The PDK used here is IHP SG13G2 with a modified .lib file: the timing, capacitance and power values were changed, while the .lef, .gds and wire RC files are unchanged. All results below are for the modified .lib, and differ from what the original PDK gives.

### config.mk
export PLATFORM = ihp-sg13g2
export DESIGN_NAME = gtech_fjk_bank
export DESIGN_NICKNAME = d
export VERILOG_FILES = /design/src/rtl/gtech_fjk_bank.sv
export SDC_FILE = /design/constraint.sdc
export NUM_CORES = 1
export LEC_CHECK = 0
export ABC_AREA = 1
export BUFFER_PORTS_ARGS = -buffer_cell sg13g2_buf_2
export CORE_AREA = 18 18 84 87
export CTS_CLUSTER_DIAMETER = 30
export CTS_CLUSTER_SIZE = 4
export DETAILED_ROUTE_END_ITERATION = 8
export DIE_AREA = 0 0 102 105
export GPL_TIMING_DRIVEN = 0
export LIB_FILES = /design/modified/sg13g2_stdcell_typ_1p20V_25C.lib
export PLACE_DENSITY_LB_ADDON = 0.2
export SETUP_SLACK_MARGIN = 0.3
export SYNTH_ARGS = -nofsm -noshare
export SYNTH_HDL_FRONTEND = slang
export SYNTH_SLANG_ARGS = --single-unit
### constraint.sdc
create_clock -name CP -period 2.85 [get_ports CP]
set_input_delay 0.1425 -clock CP [delete_from_list [all_inputs] [get_ports CP]]
set_output_delay 0.1425 -clock CP [all_outputs]
set_load 0.01 [all_outputs]
### src/rtl/gtech_fjk_bank.sv
// gtech_fjk_bank
//   A bank of WIDTH JK flip-flops sharing one clock, with a synchronous
//   reset, a parallel load and four per-edge operating modes.
//
//   Parameters
//     WIDTH      number of channels (1..32)
//     RESET_VAL  value Q takes when CD is sampled high
//
//   Ports
//     CP    clock; every state update happens on its rising edge
//     CD    synchronous active-high reset (highest priority)
//     EN    update enable for the JK / toggle / count modes
//     MODE  00 JK, 01 toggle, 10 count up, 11 count down
//     J, K  per-channel JK inputs (J doubles as T in toggle mode)
//     LD    parallel load strobe, beats EN
//     D     parallel load data
//     Q     registered state, QN its inverse
//     TC    combinational terminal count for the active count direction
//     CHG   registered flag: Q changed on the previous edge
module gtech_fjk_bank #(
    parameter int               WIDTH     = 8,
    parameter logic [WIDTH-1:0] RESET_VAL = '0
) (
    input  logic             CP,
    input  logic             CD,
    input  logic             EN,
    input  logic [1:0]       MODE,
    input  logic [WIDTH-1:0] J,
    input  logic [WIDTH-1:0] K,
    input  logic             LD,
    input  logic [WIDTH-1:0] D,
    output logic [WIDTH-1:0] Q,
    output logic [WIDTH-1:0] QN,
    output logic             TC,
    output logic             CHG
);

    localparam logic [1:0] MODE_JK   = 2'b00;
    localparam logic [1:0] MODE_T    = 2'b01;
    localparam logic [1:0] MODE_UP   = 2'b10;
    localparam logic [1:0] MODE_DOWN = 2'b11;

    logic [WIDTH-1:0] q_q, q_d;
    logic             chg_q, chg_d;

    logic [WIDTH-1:0] low_mask;
    logic [WIDTH-1:0] up_t, dn_t;
    logic [WIDTH-1:0] j_eff, k_eff;
    logic [WIDTH-1:0] jk_next;

    // Every mode is reduced to an effective J/K pair per bit, so all four
    // modes go through the same JK next-state equation. The counters are a
    // synchronous cascade: bit i toggles when every bit below it is 1 (up)
    // or 0 (down); the lower-bit test is a masked reduction rather than a
    // ripple chain so no bit depends on a neighbour's toggle term.
    always_comb begin
        low_mask = '0;
        up_t     = '0;
        dn_t     = '0;
        j_eff    = '0;
        k_eff    = '0;
        jk_next  = '0;
        for (int i = 0; i < WIDTH; i++) begin
            low_mask = (WIDTH'(1) << i) - WIDTH'(1);
            up_t[i]  = &(q_q | ~low_mask);
            dn_t[i]  = ~|(q_q & low_mask);
            case (MODE)
                MODE_JK: begin
                    j_eff[i] = J[i];
                    k_eff[i] = K[i];
                end
                MODE_T: begin
                    j_eff[i] = J[i];
                    k_eff[i] = J[i];
                end
                MODE_UP: begin
                    j_eff[i] = up_t[i];
                    k_eff[i] = up_t[i];
                end
                default: begin
                    j_eff[i] = dn_t[i];
                    k_eff[i] = dn_t[i];
                end
            endcase
            jk_next[i] = (j_eff[i] & ~q_q[i]) | (~k_eff[i] & q_q[i]);
        end
    end

    // Load beats enable; reset is applied in the register itself.
    always_comb begin
        q_d = q_q;
        if (LD) begin
            q_d = D;
        end else if (EN) begin
            q_d = jk_next;
        end
        chg_d = (q_d != q_q);
    end

    always_ff @(posedge CP) begin
        if (CD) begin
            q_q   <= RESET_VAL;
            chg_q <= (q_q != RESET_VAL);
        end else begin
            q_q   <= q_d;
            chg_q <= chg_d;
        end
    end

    // TC looks only at EN, MODE and Q so that a pending load or reset does
    // not mask it.
    always_comb begin
        TC = 1'b0;
        if (EN) begin
            if (MODE == MODE_UP) begin
                TC = &q_q;
            end else if (MODE == MODE_DOWN) begin
                TC = ~|q_q;
            end
        end
    end

    assign Q   = q_q;
    assign QN  = ~q_q;
    assign CHG = chg_q;

endmodule

### ihp-sg13g2_excerpts/config.mk
# Some lines of ihp-sg13g2/config.mk
# The design's config.mk overrides what is set with ?=.
export DONT_USE_CELLS += \
sg13g2_lgcp_1 \
sg13g2_sighold \
sg13g2_slgcp_1 \
sg13g2_dfrbp_2
export CORE_MARGIN ?= 17.5
export PLACE_DENSITY ?= 0.65
export MIN_ROUTING_LAYER    ?= Metal2
export MAX_ROUTING_LAYER    ?= Metal5
### ihp-sg13g2_excerpts/tech.lef
# Some lines of ihp-sg13g2/lef/sg13g2_tech.lef
LAYER Metal1
  TYPE ROUTING ;
  DIRECTION HORIZONTAL ;
  PITCH 0.42 ;
  WIDTH 0.16 ;
END Metal1
LAYER Metal2
  TYPE ROUTING ;
  DIRECTION VERTICAL ;
  PITCH 0.48 ;
  WIDTH 0.20 ;
END Metal2
LAYER Metal3
  TYPE ROUTING ;
  DIRECTION HORIZONTAL ;
  PITCH 0.42 ;
  WIDTH 0.20 ;
END Metal3
LAYER Metal4
  TYPE ROUTING ;
  DIRECTION VERTICAL ;
  PITCH 0.48 ;
  WIDTH 0.20 ;
END Metal4
LAYER Metal5
  TYPE ROUTING ;
  DIRECTION HORIZONTAL ;
  PITCH 0.42 ;
  WIDTH 0.20 ;
END Metal5
# Some lines of ihp-sg13g2/lef/sg13g2_stdcell.lef
SITE CoreSite
  CLASS CORE ;
  SIZE 0.48 BY 3.78 ;
END CoreSite
### ihp-sg13g2_excerpts/setRC.tcl
# Some lines of ihp-sg13g2/setRC.tcl
# Resistance in kohm and capacitance in pF, per um of wire. Final timing uses extracted values instead.
set_layer_rc -layer Metal2 -resistance 2.53519E-03 -capacitance 1.69121E-04
set_layer_rc -layer Metal3 -resistance 1.54329E-03 -capacitance 1.82832E-04
set_layer_rc -layer Metal4 -resistance 6.31424E-04 -capacitance 1.66454E-04
set_layer_rc -layer Metal5 -resistance 6.84051E-04 -capacitance 8.57431E-05
set_wire_rc -signal -resistance 2.07259E-03 -capacitance 1.73072E-04
set_wire_rc -clock -resistance 2.48603E-03 -capacitance 1.44812E-04
### ihp-sg13g2_excerpts/modified/cells.lib
/* modified .lib: these are not the original PDK's values */
/* An excerpt, not the whole library; the values are the modified ones that the flow read. Cells:
   for some kinds of gate, the type with the most total area after synthesis of run 1. It also
   covers part of the worst setup path after synthesis of run 1. Some of that path's arcs have their
   delay table, with only the index points near the path's slews and loads. Further tables are
   examples, with their first few index points only. Everything else is left out. */
/* /design/modified/sg13g2_stdcell_typ_1p20V_25C.lib (modified) */
library (sg13g2_stdcell_typ_1p20V_25C) {
  delay_model : table_lookup;
  capacitive_load_unit (1,pf);
  leakage_power_unit : "1pW";
  time_unit : "1ns";
  voltage_unit : "1V";
  input_threshold_pct_fall : 50;
  input_threshold_pct_rise : 50;
  nom_voltage : 1.2;
  output_threshold_pct_fall : 50;
  output_threshold_pct_rise : 50;
  slew_lower_threshold_pct_fall : 20;
  slew_lower_threshold_pct_rise : 20;
  slew_upper_threshold_pct_fall : 80;
  slew_upper_threshold_pct_rise : 80;
  power_lut_template (POWER_7x7ds1) {
    variable_1 : input_transition_time;
    variable_2 : total_output_net_capacitance;
  }
  lu_table_template (TIMING_DELAY_7x7ds1) {
    variable_1 : input_net_transition;
    variable_2 : total_output_net_capacitance;
  }
  power_lut_template (passive_POWER_7x1ds1) {
    variable_1 : input_transition_time;
  }
  cell (sg13g2_a22oi_1) {
    area : 10.8486;
    cell_leakage_power : 168.027;
    pin (Y) {
      direction : "output";
      function : "!((A1*A2)+(B1*B2))";
      timing () {
        related_pin : "A1";
        timing_sense : negative_unate;
        timing_type : combinational;
        cell_rise (TIMING_DELAY_7x7ds1) {
          index_1 ("0.0186, 0.0966");
          index_2 ("0.001, 0.0234");
          values ( \
            "0.0421787, 0.144729", \
            "0.0639818, 0.170708" \
          );
        }
      }
    }
    pin (A1) {
      direction : "input";
      capacitance : 0.0030105;
    }
    pin (A2) {
      direction : "input";
      capacitance : 0.00300282;
    }
    pin (B1) {
      direction : "input";
      capacitance : 0.00294673;
    }
    pin (B2) {
      direction : "input";
      capacitance : 0.00292493;
    }
  }
  cell (sg13g2_and2_1) {
    area : 9.072;
    cell_leakage_power : 143.114;
    pin (X) {
      direction : "output";
      function : "(A*B)";
      timing () {
        related_pin : "A";
        timing_sense : positive_unate;
        timing_type : combinational;
        cell_rise (TIMING_DELAY_7x7ds1) {
          index_1 ("0.0186, 0.0966");
          index_2 ("0.001, 0.0234");
          values ( \
            "0.0629826, 0.128328", \
            "0.0935628, 0.159833" \
          );
        }
      }
    }
    pin (A) {
      direction : "input";
      capacitance : 0.00180522;
    }
    pin (B) {
      direction : "input";
      capacitance : 0.00180065;
    }
  }
  cell (sg13g2_buf_16) {
    area : 45.36;
    cell_leakage_power : 1662.47;
    pin (X) {
      direction : "output";
      function : "A";
      timing () {
        related_pin : "A";
        timing_sense : positive_unate;
        timing_type : combinational;
        cell_rise (TIMING_DELAY_7x7ds1) {
          index_1 ("0.0186, 0.0966, 0.174");
          index_2 ("0.001, 0.3744");
          values ( \
            "0.0464548, 0.107852", \
            "0.0776963, 0.140084", \
            "0.0979616, 0.162023" \
          );
        }
      }
    }
    pin (A) {
      direction : "input";
      capacitance : 0.0182434;
    }
  }
  cell (sg13g2_dfrbpq_1) {
    area : 48.9888;
    cell_leakage_power : 607.514;
    pin (Q) {
      direction : "output";
      function : "IQ";
      timing () {
        related_pin : "CLK";
        timing_sense : non_unate;
        timing_type : rising_edge;
        cell_rise (TIMING_DELAY_7x7ds1) {
          index_1 ("0.0186, 0.0966");
          index_2 ("0.001, 0.0234, 0.039");
          values ( \
            "0.165691, 0.234849, 0.280764", \
            "0.205516, 0.275284, 0.321322" \
          );
        }
      }
    }
    pin (CLK) {
      direction : "input";
      capacitance : 0.00196647;
      internal_power () {
        rise_power (passive_POWER_7x1ds1) {
          index_1 ("0.0186, 0.0966, 0.174");
          values ( \
            "0.0114887, 0.0110869, 0.0111144" \
          );
        }
      }
    }
    pin (D) {
      direction : "input";
      capacitance : 0.00100793;
    }
    pin (RESET_B) {
      direction : "input";
      capacitance : 0.00361153;
    }
    ff (IQ,IQN) {
      clear : "RESET_B'";
      clocked_on : "CLK";
      next_state : "D";
    }
  }
  cell (sg13g2_inv_1) {
    area : 5.4432;
    cell_leakage_power : 85.0543;
    pin (Y) {
      direction : "output";
      function : "!(A)";
      timing () {
        related_pin : "A";
        timing_sense : negative_unate;
        timing_type : combinational;
        cell_fall (TIMING_DELAY_7x7ds1) {
          index_1 ("0.0966, 0.174");
          index_2 ("0.001, 0.0234");
          values ( \
            "0.0353189, 0.104886", \
            "0.0448621, 0.135187" \
          );
        }
      }
      internal_power () {
        related_pin : "A";
        rise_power (POWER_7x7ds1) {
          index_1 ("0.0186, 0.0966, 0.174");
          index_2 ("0.001, 0.0234");
          values ( \
            "0.00133617, 0.00171823", \
            "0.00133577, 0.00150555", \
            "0.00149723, 0.00145653" \
          );
        }
      }
    }
    pin (A) {
      direction : "input";
      capacitance : 0.00272408;
    }
  }
  cell (sg13g2_nand2_1) {
    area : 7.2576;
    cell_leakage_power : 68.2463;
    pin (Y) {
      direction : "output";
      function : "!(A*B)";
      timing () {
        related_pin : "B";
        timing_sense : negative_unate;
        timing_type : combinational;
        cell_fall (TIMING_DELAY_7x7ds1) {
          index_1 ("0.0186, 0.0966");
          index_2 ("0.001, 0.0234, 0.039");
          values ( \
            "0.0378658, 0.138429, 0.207208", \
            "0.06447, 0.178265, 0.24789" \
          );
        }
      }
    }
    pin (A) {
      direction : "input";
      capacitance : 0.00305909;
    }
    pin (B) {
      direction : "input";
      capacitance : 0.00315681;
    }
  }
  cell (sg13g2_nor2_1) {
    area : 7.2576;
    cell_leakage_power : 66.3388;
    pin (Y) {
      direction : "output";
      function : "!(A+B)";
      timing () {
        related_pin : "B";
        timing_sense : negative_unate;
        timing_type : combinational;
        cell_rise (TIMING_DELAY_7x7ds1) {
          index_1 ("0.0186, 0.0966");
          index_2 ("0.001, 0.0234");
          values ( \
            "0.0248106, 0.117519", \
            "0.0408228, 0.142232" \
          );
        }
      }
      internal_power () {
        related_pin : "B";
        rise_power (POWER_7x7ds1) {
          index_1 ("0.0186, 0.0966, 0.174");
          index_2 ("0.001, 0.0234");
          values ( \
            "0.00148145, 0.00175854", \
            "0.00142613, 0.00159055", \
            "0.00152832, 0.00157588" \
          );
        }
      }
    }
    pin (A) {
      direction : "input";
      capacitance : 0.00291905;
    }
    pin (B) {
      direction : "input";
      capacitance : 0.0028023;
    }
  }
  cell (sg13g2_nor4_2) {
    area : 21.7728;
    pin (Y) {
      direction : "output";
      function : "!(A+B+C+D)";
      timing () {
        related_pin : "A";
        timing_sense : negative_unate;
        timing_type : combinational;
        cell_rise (TIMING_DELAY_7x7ds1) {
          index_1 ("0.0186, 0.0966, 0.174");
          index_2 ("0.001, 0.0468");
          values ( \
            "0.0778428, 0.27028", \
            "0.095662, 0.288484", \
            "0.10732, 0.302158" \
          );
        }
      }
    }
    pin (A) {
      direction : "input";
      capacitance : 0.00552852;
    }
    pin (B) {
      direction : "input";
      capacitance : 0.00548847;
    }
    pin (C) {
      direction : "input";
      capacitance : 0.00544518;
    }
    pin (D) {
      direction : "input";
      capacitance : 0.00531261;
    }
  }
  cell (sg13g2_o21ai_1) {
    area : 9.072;
    cell_leakage_power : 140.57;
    pin (Y) {
      direction : "output";
      function : "!((A1+A2)*B1)";
      timing () {
        related_pin : "A1";
        timing_sense : negative_unate;
        timing_type : combinational;
        cell_rise (TIMING_DELAY_7x7ds1) {
          index_1 ("0.0186, 0.0966");
          index_2 ("0.001, 0.0234, 0.039");
          values ( \
            "0.0521364, 0.174429, 0.258168", \
            "0.0743717, 0.199705, 0.283664" \
          );
        }
      }
    }
    pin (A1) {
      direction : "input";
      capacitance : 0.00296696;
    }
    pin (A2) {
      direction : "input";
      capacitance : 0.00293973;
    }
    pin (B1) {
      direction : "input";
      capacitance : 0.00282447;
    }
  }
  cell (sg13g2_tiehi) {
    area : 7.2576;
    cell_leakage_power : 75.4859;
    pin (L_HI) {
      direction : "output";
      function : "1";
    }
  }
}
(results with the modified .lib)
-- The excerpt's cells in the synthesized netlist of run 1
- cells by type (cell type ; count ; area of all instances (um^2)):
    dfrbpq_1 ; 9 ; 440.9
    nor2_1 ; 56 ; 406.4
    inv_1 ; 26 ; 141.5
    o21ai_1 ; 10 ; 90.7
    nor4_2 ; 4 ; 87.1
    nand2_1 ; 10 ; 72.6
    a22oi_1 ; 6 ; 65.1
    buf_16 ; 1 ; 45.4
    and2_1 ; 1 ; 9.1
    tiehi ; 1 ; 7.3
    other types (14) ; 76 ; 749.3
    total ; 200 ; 2115.4

-- Slew, load and delay along the worst setup path after synthesis of run 1
No wires, ideal clock.
- path type: flip-flop to flip-flop
- launch clock arrival: 0.0000 ns
- arcs (cell type ; arc ; transitions ; input slew (ns) ; fanout ; load capacitance (pF) ; cell delay (ns)):
    dfrbpq_1 ; CLK -> Q ; rise -> rise ; 0.0000 ; 7 ; 0.0300 ; 0.2447
    inv_1 ; A -> Y ; rise -> fall ; 0.1374 ; 4 ; 0.0214 ; 0.1138
    nor4_2 ; A -> Y ; fall -> rise ; 0.0831 ; 3 ; 0.0117 ; 0.1377
    nand2_2 ; A -> Y ; rise -> fall ; 0.1132 ; 3 ; 0.0106 ; 0.0838
    nor2_1 ; B -> Y ; fall -> rise ; 0.0639 ; 2 ; 0.0057 ; 0.0547
    nor3_1 ; C -> Y ; rise -> fall ; 0.0512 ; 1 ; 0.0027 ; 0.0268
    nor2_1 ; B -> Y ; fall -> rise ; 0.0216 ; 1 ; 0.0029 ; 0.0332
    nor2_1 ; B -> Y ; rise -> fall ; 0.0347 ; 1 ; 0.0030 ; 0.0219
    nor2_1 ; A -> Y ; fall -> rise ; 0.0312 ; 2 ; 0.0084 ; 0.0625
    nor3_1 ; C -> Y ; rise -> fall ; 0.0623 ; 1 ; 0.0056 ; 0.0349
    nor2_2 ; A -> Y ; fall -> rise ; 0.0329 ; 1 ; 0.0033 ; 0.0354
    nand2_1 ; B -> Y ; rise -> fall ; 0.0245 ; 1 ; 0.0052 ; 0.0589
    nor3_2 ; C -> Y ; fall -> rise ; 0.0492 ; 1 ; 0.0029 ; 0.0448
    nor2b_1 ; A -> Y ; rise -> fall ; 0.0418 ; 1 ; 0.0010 ; 0.0197
- arrival time: 0.9728 ns
- required time: 2.7281 ns
- setup slack: 1.7552 ns

(results with the modified .lib)
==> run_results.csv, run 1 <==
group,metric,value,unit
outcome,outcome,"finished, final reports clean",
logic_synthesis,synth_compound_area_frac,0.0848,
global_routing,grt_pass1_vias,1396,
place,io_buffers,44,
place,gp_congestion,0.553,
floorplan,core_area,0.00447,mm2
critical_path,critPathArrivalTime,1270,ps
clock_tree,cts_root_buf,"buf_2",
clock_tree,cts.repair.resized,0,
sta,whs,137,ps
logic_synthesis,synth_comb_area_leader,"simple AND/OR/NAND/NOR gates",
logic_synthesis,syn-mean-instance-area,10.6,um2
sta,drv_fanout,0,
clock_tree,clock_latency,120,ps
power_and_ir_drop,ir_worst_vdd,0.00137,V
floorplan,start_util,0.473,
clock_tree,hold_buffers,0,
critical_path,path_max_fanout,7,
place,dpl.hpwl,4290,um
min_path,holdCritPathClass,"in2reg",
logic_synthesis,seq_area_frac_synth,0.208,
sta,setup_viol,0,
floorplan,well_tap_count,0,
power_and_ir_drop,power.leakage,149,nW
critical_path,worstPathRequired,2860,ps
sta,setup_ws,1590,ps
clock_tree,cts.sinks,9,
sta,period_needed,1260,ps
routing,ant_nets,0,
clock_tree,cts_max_path_buffers,2,
floorplan,die_h,105,um
sta,relSlewSlack,0.921,
cells_and_area,fin_nets,294,
cells_and_area,drive_gt1_frac,0.266,
routing,wl_metal3,2270,um
global_routing,gr-total-overflow,0,
global_routing,grt_pass1_wl,8090,um
cells_and_area,area_delta_synth_final,25.6,%
clock_tree,cts_tree,"done",
logic_synthesis,synthMuxAreaShare,0,
routing,drtIter0Drc,79,
critical_path,startpoint_type,"register",
routing,wl_metal4,68,um
logic_synthesis,yosys.cell_types.count,24,
critical_path,crit_path_end_kind,"register",
sta,post-route-period-util,0.442,
floorplan,rows,18,
sta,final-max-slew-violation-count,0,
global_routing,track_usage,0.0658,
floorplan,num_io_pins,48,
floorplan,die_w,102,um
logic_synthesis,synthXorXnorAreaFrac,0,
clock_tree,cts_buffers,3,
sta,skew,3.07,ps
cells_and_area,num_antenna_cells,0,
sta,final_hold_viol_count,0,
global_routing,grt_antenna_before_repair,0,
clock_tree,htree_levels,1,
logic_synthesis,ys_warn_count,1,
clock_tree,clkTransAtPathRegs,40,ps
critical_path,worstSetupPathType,"reg2reg",
sta,tightest_slew,199,ps
cells_and_area,postLayoutCoreUtil,0.594,
place,preCtsSetupSlack,1490,ps
logic_synthesis,ys_seq_elements,9,
routing,drc,0,
routing,via_count,1390,
sta,rsz0062_at_grt,"no",
global_routing,grt_max_degree,9,
routing,drt_pass1_iterations,4,
clock_tree,post-cts-setup-buffers,0,
sta,max_clock_freq,794,MHz
floorplan,fp.dieArea,0.0107,mm2
logic_synthesis,syn-instance-count,200,
routing,drt-metal2-wl,2690,um
logic_synthesis,syn_area,0.00212,mm2
routing,via_per_inst,5.29,
routing,routed_wl,5030,um
power_and_ir_drop,power_density,132,mW/mm2
logic_synthesis,synth-simple-area-share,0.568,
routing,wl_per_cell,19.1,um
sta,fin_setup_tns,0,ps
run,max-cap-violations,0,
state kept, by name, summed over array words and instances, names as in the netlist:
name / flops
Q: 8
CHG: 1
synth_stat cells:
library cell / instances / area [um2]
nand4_1: 1 / 10.9
o21ai_1: 10 / 90.7
nor4_2: 4 / 87.1
nor3_2: 2 / 32.7
inv_8: 1 / 18.1
buf_16: 1 / 45.4
and2_1: 1 / 9.07
nor2_1: 56 / 406
buf_1: 3 / 21.8
nand2_2: 3 / 32.7
nor3_1: 36 / 327
a22oi_1: 6 / 65.1
inv_1: 26 / 142
dfrbpq_1: 9 / 441
inv_2: 3 / 21.8
nor2_2: 6 / 65.3
tiehi: 1 / 7.26
a21oi_1: 1 / 9.07
nor4_1: 2 / 21.8
nand2_1: 10 / 72.6
buf_8: 1 / 23.6
nor2b_1: 15 / 136
a21oi_2: 1 / 14.5
buf_4: 1 / 14.5
path summary, 6_finish.rpt:
kind | from | endpoint | slack, ps | cells after the start
worst max-delay path | Q[0] | CHG | 1590 | 13
worst min-delay path | CD | Q[4] | 140 | 2
worst max register to register | Q[0] | CHG | 1590 | 13
worst min register to register | Q[7] | Q[7] | 420 | 4
cells by family after synthesis:
logic type,count (synthesis)
other,1
buffers and inverters,36
AOI/OAI and AO/OA,18
and+or+nand+nor,136
DFF,9
routing by layer:
layer,part of all wire,vias to the layer above,GRT usage
Metal5,0,-,0
Metal4,0.014,0,0
Metal3,0.45,20,0.104
Metal2,0.53,601,0.169
Metal1,-,769,-
worst max-delay path: stages (launching register included):
cell and delay, ps:
dfrbpq_1 280, inv_1 140, nor3_1 110, nor2_1 40, a21oi_1 60, nor2_1 30, nor2_1 80, nor3_1 40
nor3_1 90, o21ai_1 60, nor3_2 70, nand2_1 70, nor3_2 50, nor2b_1 20
area by class of cell:
type,count,area (um2)
buffer,6,105
clock buffer,4,34.5
fill,286,1820
inverter,30,181
multi-input combinational,154,1380
sequential,9,441
tie,9,65.3
timing repair buffer,51,450
stage by stage:
stage / area, um2 / std cells / power, W
2_1_floorplan: 2170 / 208 / 0.000260
3_3_place_gp: 2570 / 252 / 0.000300
3_5_place_dp: 2620 / 259 / 0.000304
4_1_cts: 2660 / 263 / 0.000352
5_1_grt: 2660 / 263 / 0.000373
6_report: 2660 / 263 / 0.000352
placed cells by master, fill, tap and decap left out:
cell type	instances
a21oi_1	1
a21oi_2	1
a22oi_1	6
and2_1	1
buf_1	11
buf_16	1
buf_2	47
buf_4	1
buf_8	1
dfrbpq_1	9
inv_1	26
inv_2	3
inv_8	1
nand2_1	10
nand2_2	3
nand4_1	1
nor2_1	56
nor2_2	6
nor2b_1	15
nor3_1	36
nor3_2	2
nor4_1	2
nor4_2	4
o21ai_1	10
tiehi	9
power by group:
group          total (W)  switching (W)  internal, W
Combinational   0.000108      0.0000633    0.0000451
Clock          0.0000488      0.0000237    0.0000250
Sequential      0.000194     0.00000796     0.000186
Total           0.000352      0.0000950     0.000256
Power figures use the tool's default switching activity.
==> inputs of run 2 (changes only) <==
==> constraint.sdc (replaced) <==
create_clock -name CP -period 1.2 [get_ports CP]
set_input_delay 0.06 -clock CP [delete_from_list [all_inputs] [get_ports CP]]
set_output_delay 0.06 -clock CP [all_outputs]
set_load 0.01 [all_outputs]
(results with the modified .lib)
==> run_results.csv, run 2 (same netlist as run 1, synthesis figures left out) <==
group,metric,value,unit
outcome,outcome,"finished, final reports clean",
clock_tree,cts.sinks,9,
sta,rsz0062_at_grt,"yes",
run,max-cap-violations,0,
global_routing,grt_max_degree,9,
routing,wl_per_cell,20.0,um
place,preCtsSetupSlack,-62.1,ps
power_and_ir_drop,p_total,0.000869,W
critical_path,startpoint_type,"register",
critical_path,worstPathRequired,1210,ps
clock_tree,cts_buffers,3,
sta,relSlewSlack,0.917,
power_and_ir_drop,ir_worst_vdd,0.00466,V
sta,tightest_slew,208,ps
floorplan,rows,18,
global_routing,track_usage,0.0719,
cells_and_area,final_cell_mix,"51 x buf_2, 49 x nor2_1, 31 x nor3_1",
cells_and_area,fin_nets,310,
place,io_buffers,44,
global_routing,grt-busiest-layer,"Metal2",
routing,via_count,1463,
critical_path,critPathArrivalTime,1150,ps
critical_path,cp_common_cell,"nor2_2",
routing,drtIter0Drc,105,
global_routing,grt_use_metal2,0.185,
critical_path,cp_top_family,"simple AND/OR/NAND/NOR gates",
global_routing,grt_use_metal4,0.00236,
routing,drc,0,
critical_path,path_cells,"nor4_2 -> nand2_2 -> buf_1 -> nor2_2 -> nor3_1 -> o21ai_1 -> nor2_2 -> nor2_2 -> nor2_1 -> nor2_2 -> nand2_2 -> nor3_2 -> nor2b_1",
global_routing,grtUsagemetal3,0.112,
critical_path,worstSetupPathType,"reg2reg",
sta,final-max-slew-violation-count,0,
place,dpl.cell_count,259,
sta,period_needed,1140,ps
clock_tree,htree_levels,1,
global_routing,grt_antenna_before_repair,0,
clock_tree,cts_tree,"done",
cells_and_area,layout_commonest_cell,"buf_2",
clock_tree,cts_root_buf,"buf_2",
sta,max_clock_freq,875,MHz
sta,setup_viol,0,
global_routing,grt_pass1_vias,1487,
floorplan,well_tap_count,0,
routing,via_per_inst,5.24,
sta,post-route-period-util,0.952,
clock_tree,clock_latency,120,ps
sta,whs,67.5,ps
power_and_ir_drop,power_density,301,mW/mm2
critical_path,crit_cells,13,
floorplan,fp.dieArea,0.0107,mm2
critical_path,reg2reg_setup_slack,60,ps
sta,fin_setup_tns,0,ps
clock_tree,cts_max_path_buffers,2,
critical_path,slowest_delay,230,ps
min_path,holdCritPathClass,"in2reg",
critical_path,path_max_fanout,6,
sta,final_hold_viol_count,0,
sta,skew,2.22,ps
cells_and_area,largest_register_ffs,8,
global_routing,grt_pass1_wl,8730,um
power_and_ir_drop,power.leakage,129,nW
global_routing,gr-total-overflow,0,
place,gp_congestion,0.542,
critical_path,critPathSlowestCell,"dfrbpq_2",
cells_and_area,instances_no_fill,279,
clock_tree,clkTransAtPathRegs,40,ps
critical_path,rr_worst_depth,13,
cells_and_area,area_delta_synth_final,36.5,%
cells_and_area,fill_cells,286,
routing,drt_pass1_iterations,4,
cells_and_area,drive_gt1_frac,0.344,
clock_tree,hold_buffers,0,
critical_path,crit_path_end_kind,"register",
floorplan,core_area,0.00447,mm2
min_path,min_path_cells,2,
cells_and_area,num_antenna_cells,0,
place,dpl.hpwl,4340,um
floorplan,start_util,0.473,
floorplan,num_io_pins,48,
sta,setup_ws,57.2,ps
floorplan,die_w,102,um
routing,routed_wl,5580,um
sta,drv_fanout,0,
routing,ant_nets,0,
critical_path,path_buf_inv,1,
floorplan,die_h,105,um
run 2: layout make-up:
| cell class | count | area [um2] | area share |
|---|---|---|---|
| Buffer | 6 | 105 | 0.0364 |
| Clock buffer | 4 | 34.5 | 0.0119 |
| Inverter | 30 | 194 | 0.0672 |
| Multi-Input combinational cell | 154 | 1470 | 0.508 |
| Sequential cell | 9 | 448 | 0.155 |
| Tie cell | 9 | 65.3 | 0.0226 |
| Timing Repair Buffer | 67 | 573 | 0.198 |
run 2: timing repair:
item	in CTS	in global routing
resized for setup	8	12
endpoints found under the hold margin	0	0
pin swaps	2	6
setup endpoints to repair	5	8
setup buffers	8	8
run 2: worst paths after layout:
check | startpoint | end
worst min-delay path | CD | Q[7]
worst min register to register | Q[3] | Q[3]
worst max-delay path | Q[0] | CHG
worst max register to register | Q[0] | CHG
run 2: per-stage QoR:
step,area [um2],utilization
final,2890,0.646
after floorplan,2190,-
after global placement,2590,0.579
after CTS,2770,0.620
after global routing,2890,0.646
after detailed placement,2640,0.590
run 2: power by group:
part	switching [W]	total (W)	internal (W)
clock network	0.0000566	0.000116	0.0000594
logic	0.000169	0.000289	0.000120
registers	0.0000176	0.000464	0.000446
run 2: metal layers:
| metal | up-vias | routed length, um |
|---|---|---|
| Metal4 | 0 | 148 |
| Metal2 | 639 | 3040 |
| Metal5 | - | 0 |
| Metal3 | 22 | 2400 |
| Metal1 | 802 | - |
==> inputs of run 3 (changes only) <==
==> constraint.sdc (replaced) <==
create_clock -name CP -period 1.1 [get_ports CP]
set_input_delay 0.055 -clock CP [delete_from_list [all_inputs] [get_ports CP]]
set_output_delay 0.055 -clock CP [all_outputs]
set_load 0.01 [all_outputs]
(results with the modified .lib)
==> run_results.csv, run 3 (same netlist as run 1, synthesis figures left out) <==
group,metric,value,unit
critical_path,path_max_fanout,5,
sta,setup_viol,1,
sta,max_clock_freq,871,MHz
critical_path,crit_path_end_kind,"register",
cells_and_area,fin_nets,305,
outcome,outcome,"complete, but fails checks",
routing,ant_nets,0,
place,dpl.hpwl,4250,um
min_path,min_path_cells,2,
critical_path,rr_worst_depth,13,
critical_path,worstSetupPathType,"reg2reg",
sta,tightest_slew,196,ps
floorplan,rows,18,
clock_tree,htree_levels,1,
min_path,min-delay-start,"CD",
floorplan,well_tap_count,0,
routing,via_per_inst,5.40,
sta,setup_ws,-47.5,ps
floorplan,die_h,105,um
global_routing,grt_antenna_before_repair,0,
sta,final-max-slew-violation-count,0,
global_routing,grt_pass1_vias,1457,
clock_tree,cts_buffers,3,
sta,period_needed,1150,ps
critical_path,startpoint_type,"register",
global_routing,gr-total-overflow,0,
global_routing,grt_pass1_wl,8290,um
cells_and_area,area_delta_synth_final,35.2,%
cells_and_area,final_cell_mix,"51 x buf_2, 46 x nor2_1, 32 x nor3_1",
global_routing,grt_max_degree,9,
power_and_ir_drop,power_density,332,mW/mm2
routing,drt_pass1_iterations,4,
critical_path,worstPathRequired,1110,ps
sta,final_hold_viol_count,0,
clock_tree,cts_tree,"done",
place,dpl_cell_area,0.00264,mm2
sta,rsz0062_at_grt,"yes",
sta,skew,0.213,ps
floorplan,die_w,102,um
routing,drtIter0Drc,158,
routing,routed_wl,5270,um
outcome,violations,"setup timing",
place,io_buffers,44,
critical_path,slowest_delay,230,ps
cells_and_area,num_antenna_cells,0,
critical_path,critPathSlowestCell,"dfrbpq_2",
clock_tree,cts_max_path_buffers,2,
critical_path,critPathArrivalTime,1160,ps
floorplan,fp.dieArea,0.0107,mm2
sta,drv_fanout,0,
floorplan,num_io_pins,48,
clock_tree,cts_root_buf,"buf_2",
sta,whs,55.5,ps
clock_tree,clkTransAtPathRegs,40,ps
run,max-cap-violations,0,
power_and_ir_drop,ir_worst_vdd,0.00365,V
clock_tree,hold_buffers,0,
cells_and_area,final_cell_area,0.00286,mm2
sta,post-route-period-util,1.04,
routing,drc,0,
routing,wl_per_cell,19.2,um
min_path,holdCritPathClass,"in2reg",
floorplan,start_util,0.473,
critical_path,startpoint,"Q[0]",
place,gp_congestion,0.538,
cells_and_area,drive_gt1_frac,0.361,
power_and_ir_drop,power.leakage,134,nW
clock_tree,clock_latency,130,ps
routing,via_count,1480,
critical_path,path_cells,"nand2_2 -> nor4_2 -> nand2_2 -> buf_1 -> nor3_2 -> nor3_1 -> o21ai_1 -> a21oi_2 -> nor2_2 -> nor2_1 -> nor2_1 -> nor3_2 -> nor2b_1",
global_routing,track_usage,0.0684,
clock_tree,cts.sinks,9,
cells_and_area,layout_commonest_cell,"buf_2",
floorplan,core_area,0.00447,mm2
critical_path,rr_startpoint,"Q[0]",
cells_and_area,largest_register_ffs,8,
cells_and_area,fill_cells,278,
sta,relSlewSlack,0.922,
[run 3: cell count changes in the layout (fill, tap and decap cells not counted), sizes merged]
cell,previous run,this run
buf,77,72
[run 3: cell type report]
class,instances,area (um2),area share
Inverter,30,194,0.0679
Buffer,6,105,0.0368
Timing Repair Buffer,62,537,0.188
Tie cell,9,65.3,0.0228
Multi-Input combinational cell,154,1480,0.516
Clock buffer,4,34.5,0.0121
Sequential cell,9,448,0.157
[run 3: final timing paths]
path / slack [ps] / endpoint
setup reg to reg: -50 / CHG
hold / removal: 60 / Q[4]
setup / recovery: -50 / CHG
hold reg to reg: 400 / Q[7]
[run 3: power breakdown]
group          switching, W  internal, W
Combinational      0.000183     0.000130
Clock             0.0000665    0.0000649
Sequential        0.0000193     0.000486
Total              0.000269     0.000681
[run 3: per-stage QoR]
stage | std cells | util | power (W) | setup WS [ps] | TNS (ps)
6_report | 274 | 0.639 | 0.000950 | -47.5 | -47.5
5_1_grt | 274 | 0.639 | 0.000998 | -119 | -137
4_1_cts | 270 | 0.628 | 0.000941 | 2.75 | 0
3_5_place_dp | 259 | 0.590 | 0.000794 | -151 | -151
3_3_place_gp | 252 | 0.579 | 0.000784 | -6.51 | -6.51
2_1_floorplan | 208 | - | 0.000681 | 109 | 0
[run 3: layer usage]
metal	wire length, um	track usage
Metal4	139	0
Metal2	2850	0.179
Metal5	0	0
Metal3	2280	0.106
[run 3: worst max-delay path: cells and delay by family (launching register included)]
kind,cells,cell delay (ps)
AOI/OAI and AO/OA,2,120
buffers and inverters,1,80
DFF,1,230
and+or+nand+nor,10,590
[run 3: timing repair]
item	CTS	global route
endpoints found under the hold margin	0	0
endpoints found under the setup margin	7	9
pin swaps	8	5
setup buffers	7	4
resized for setup	18	4
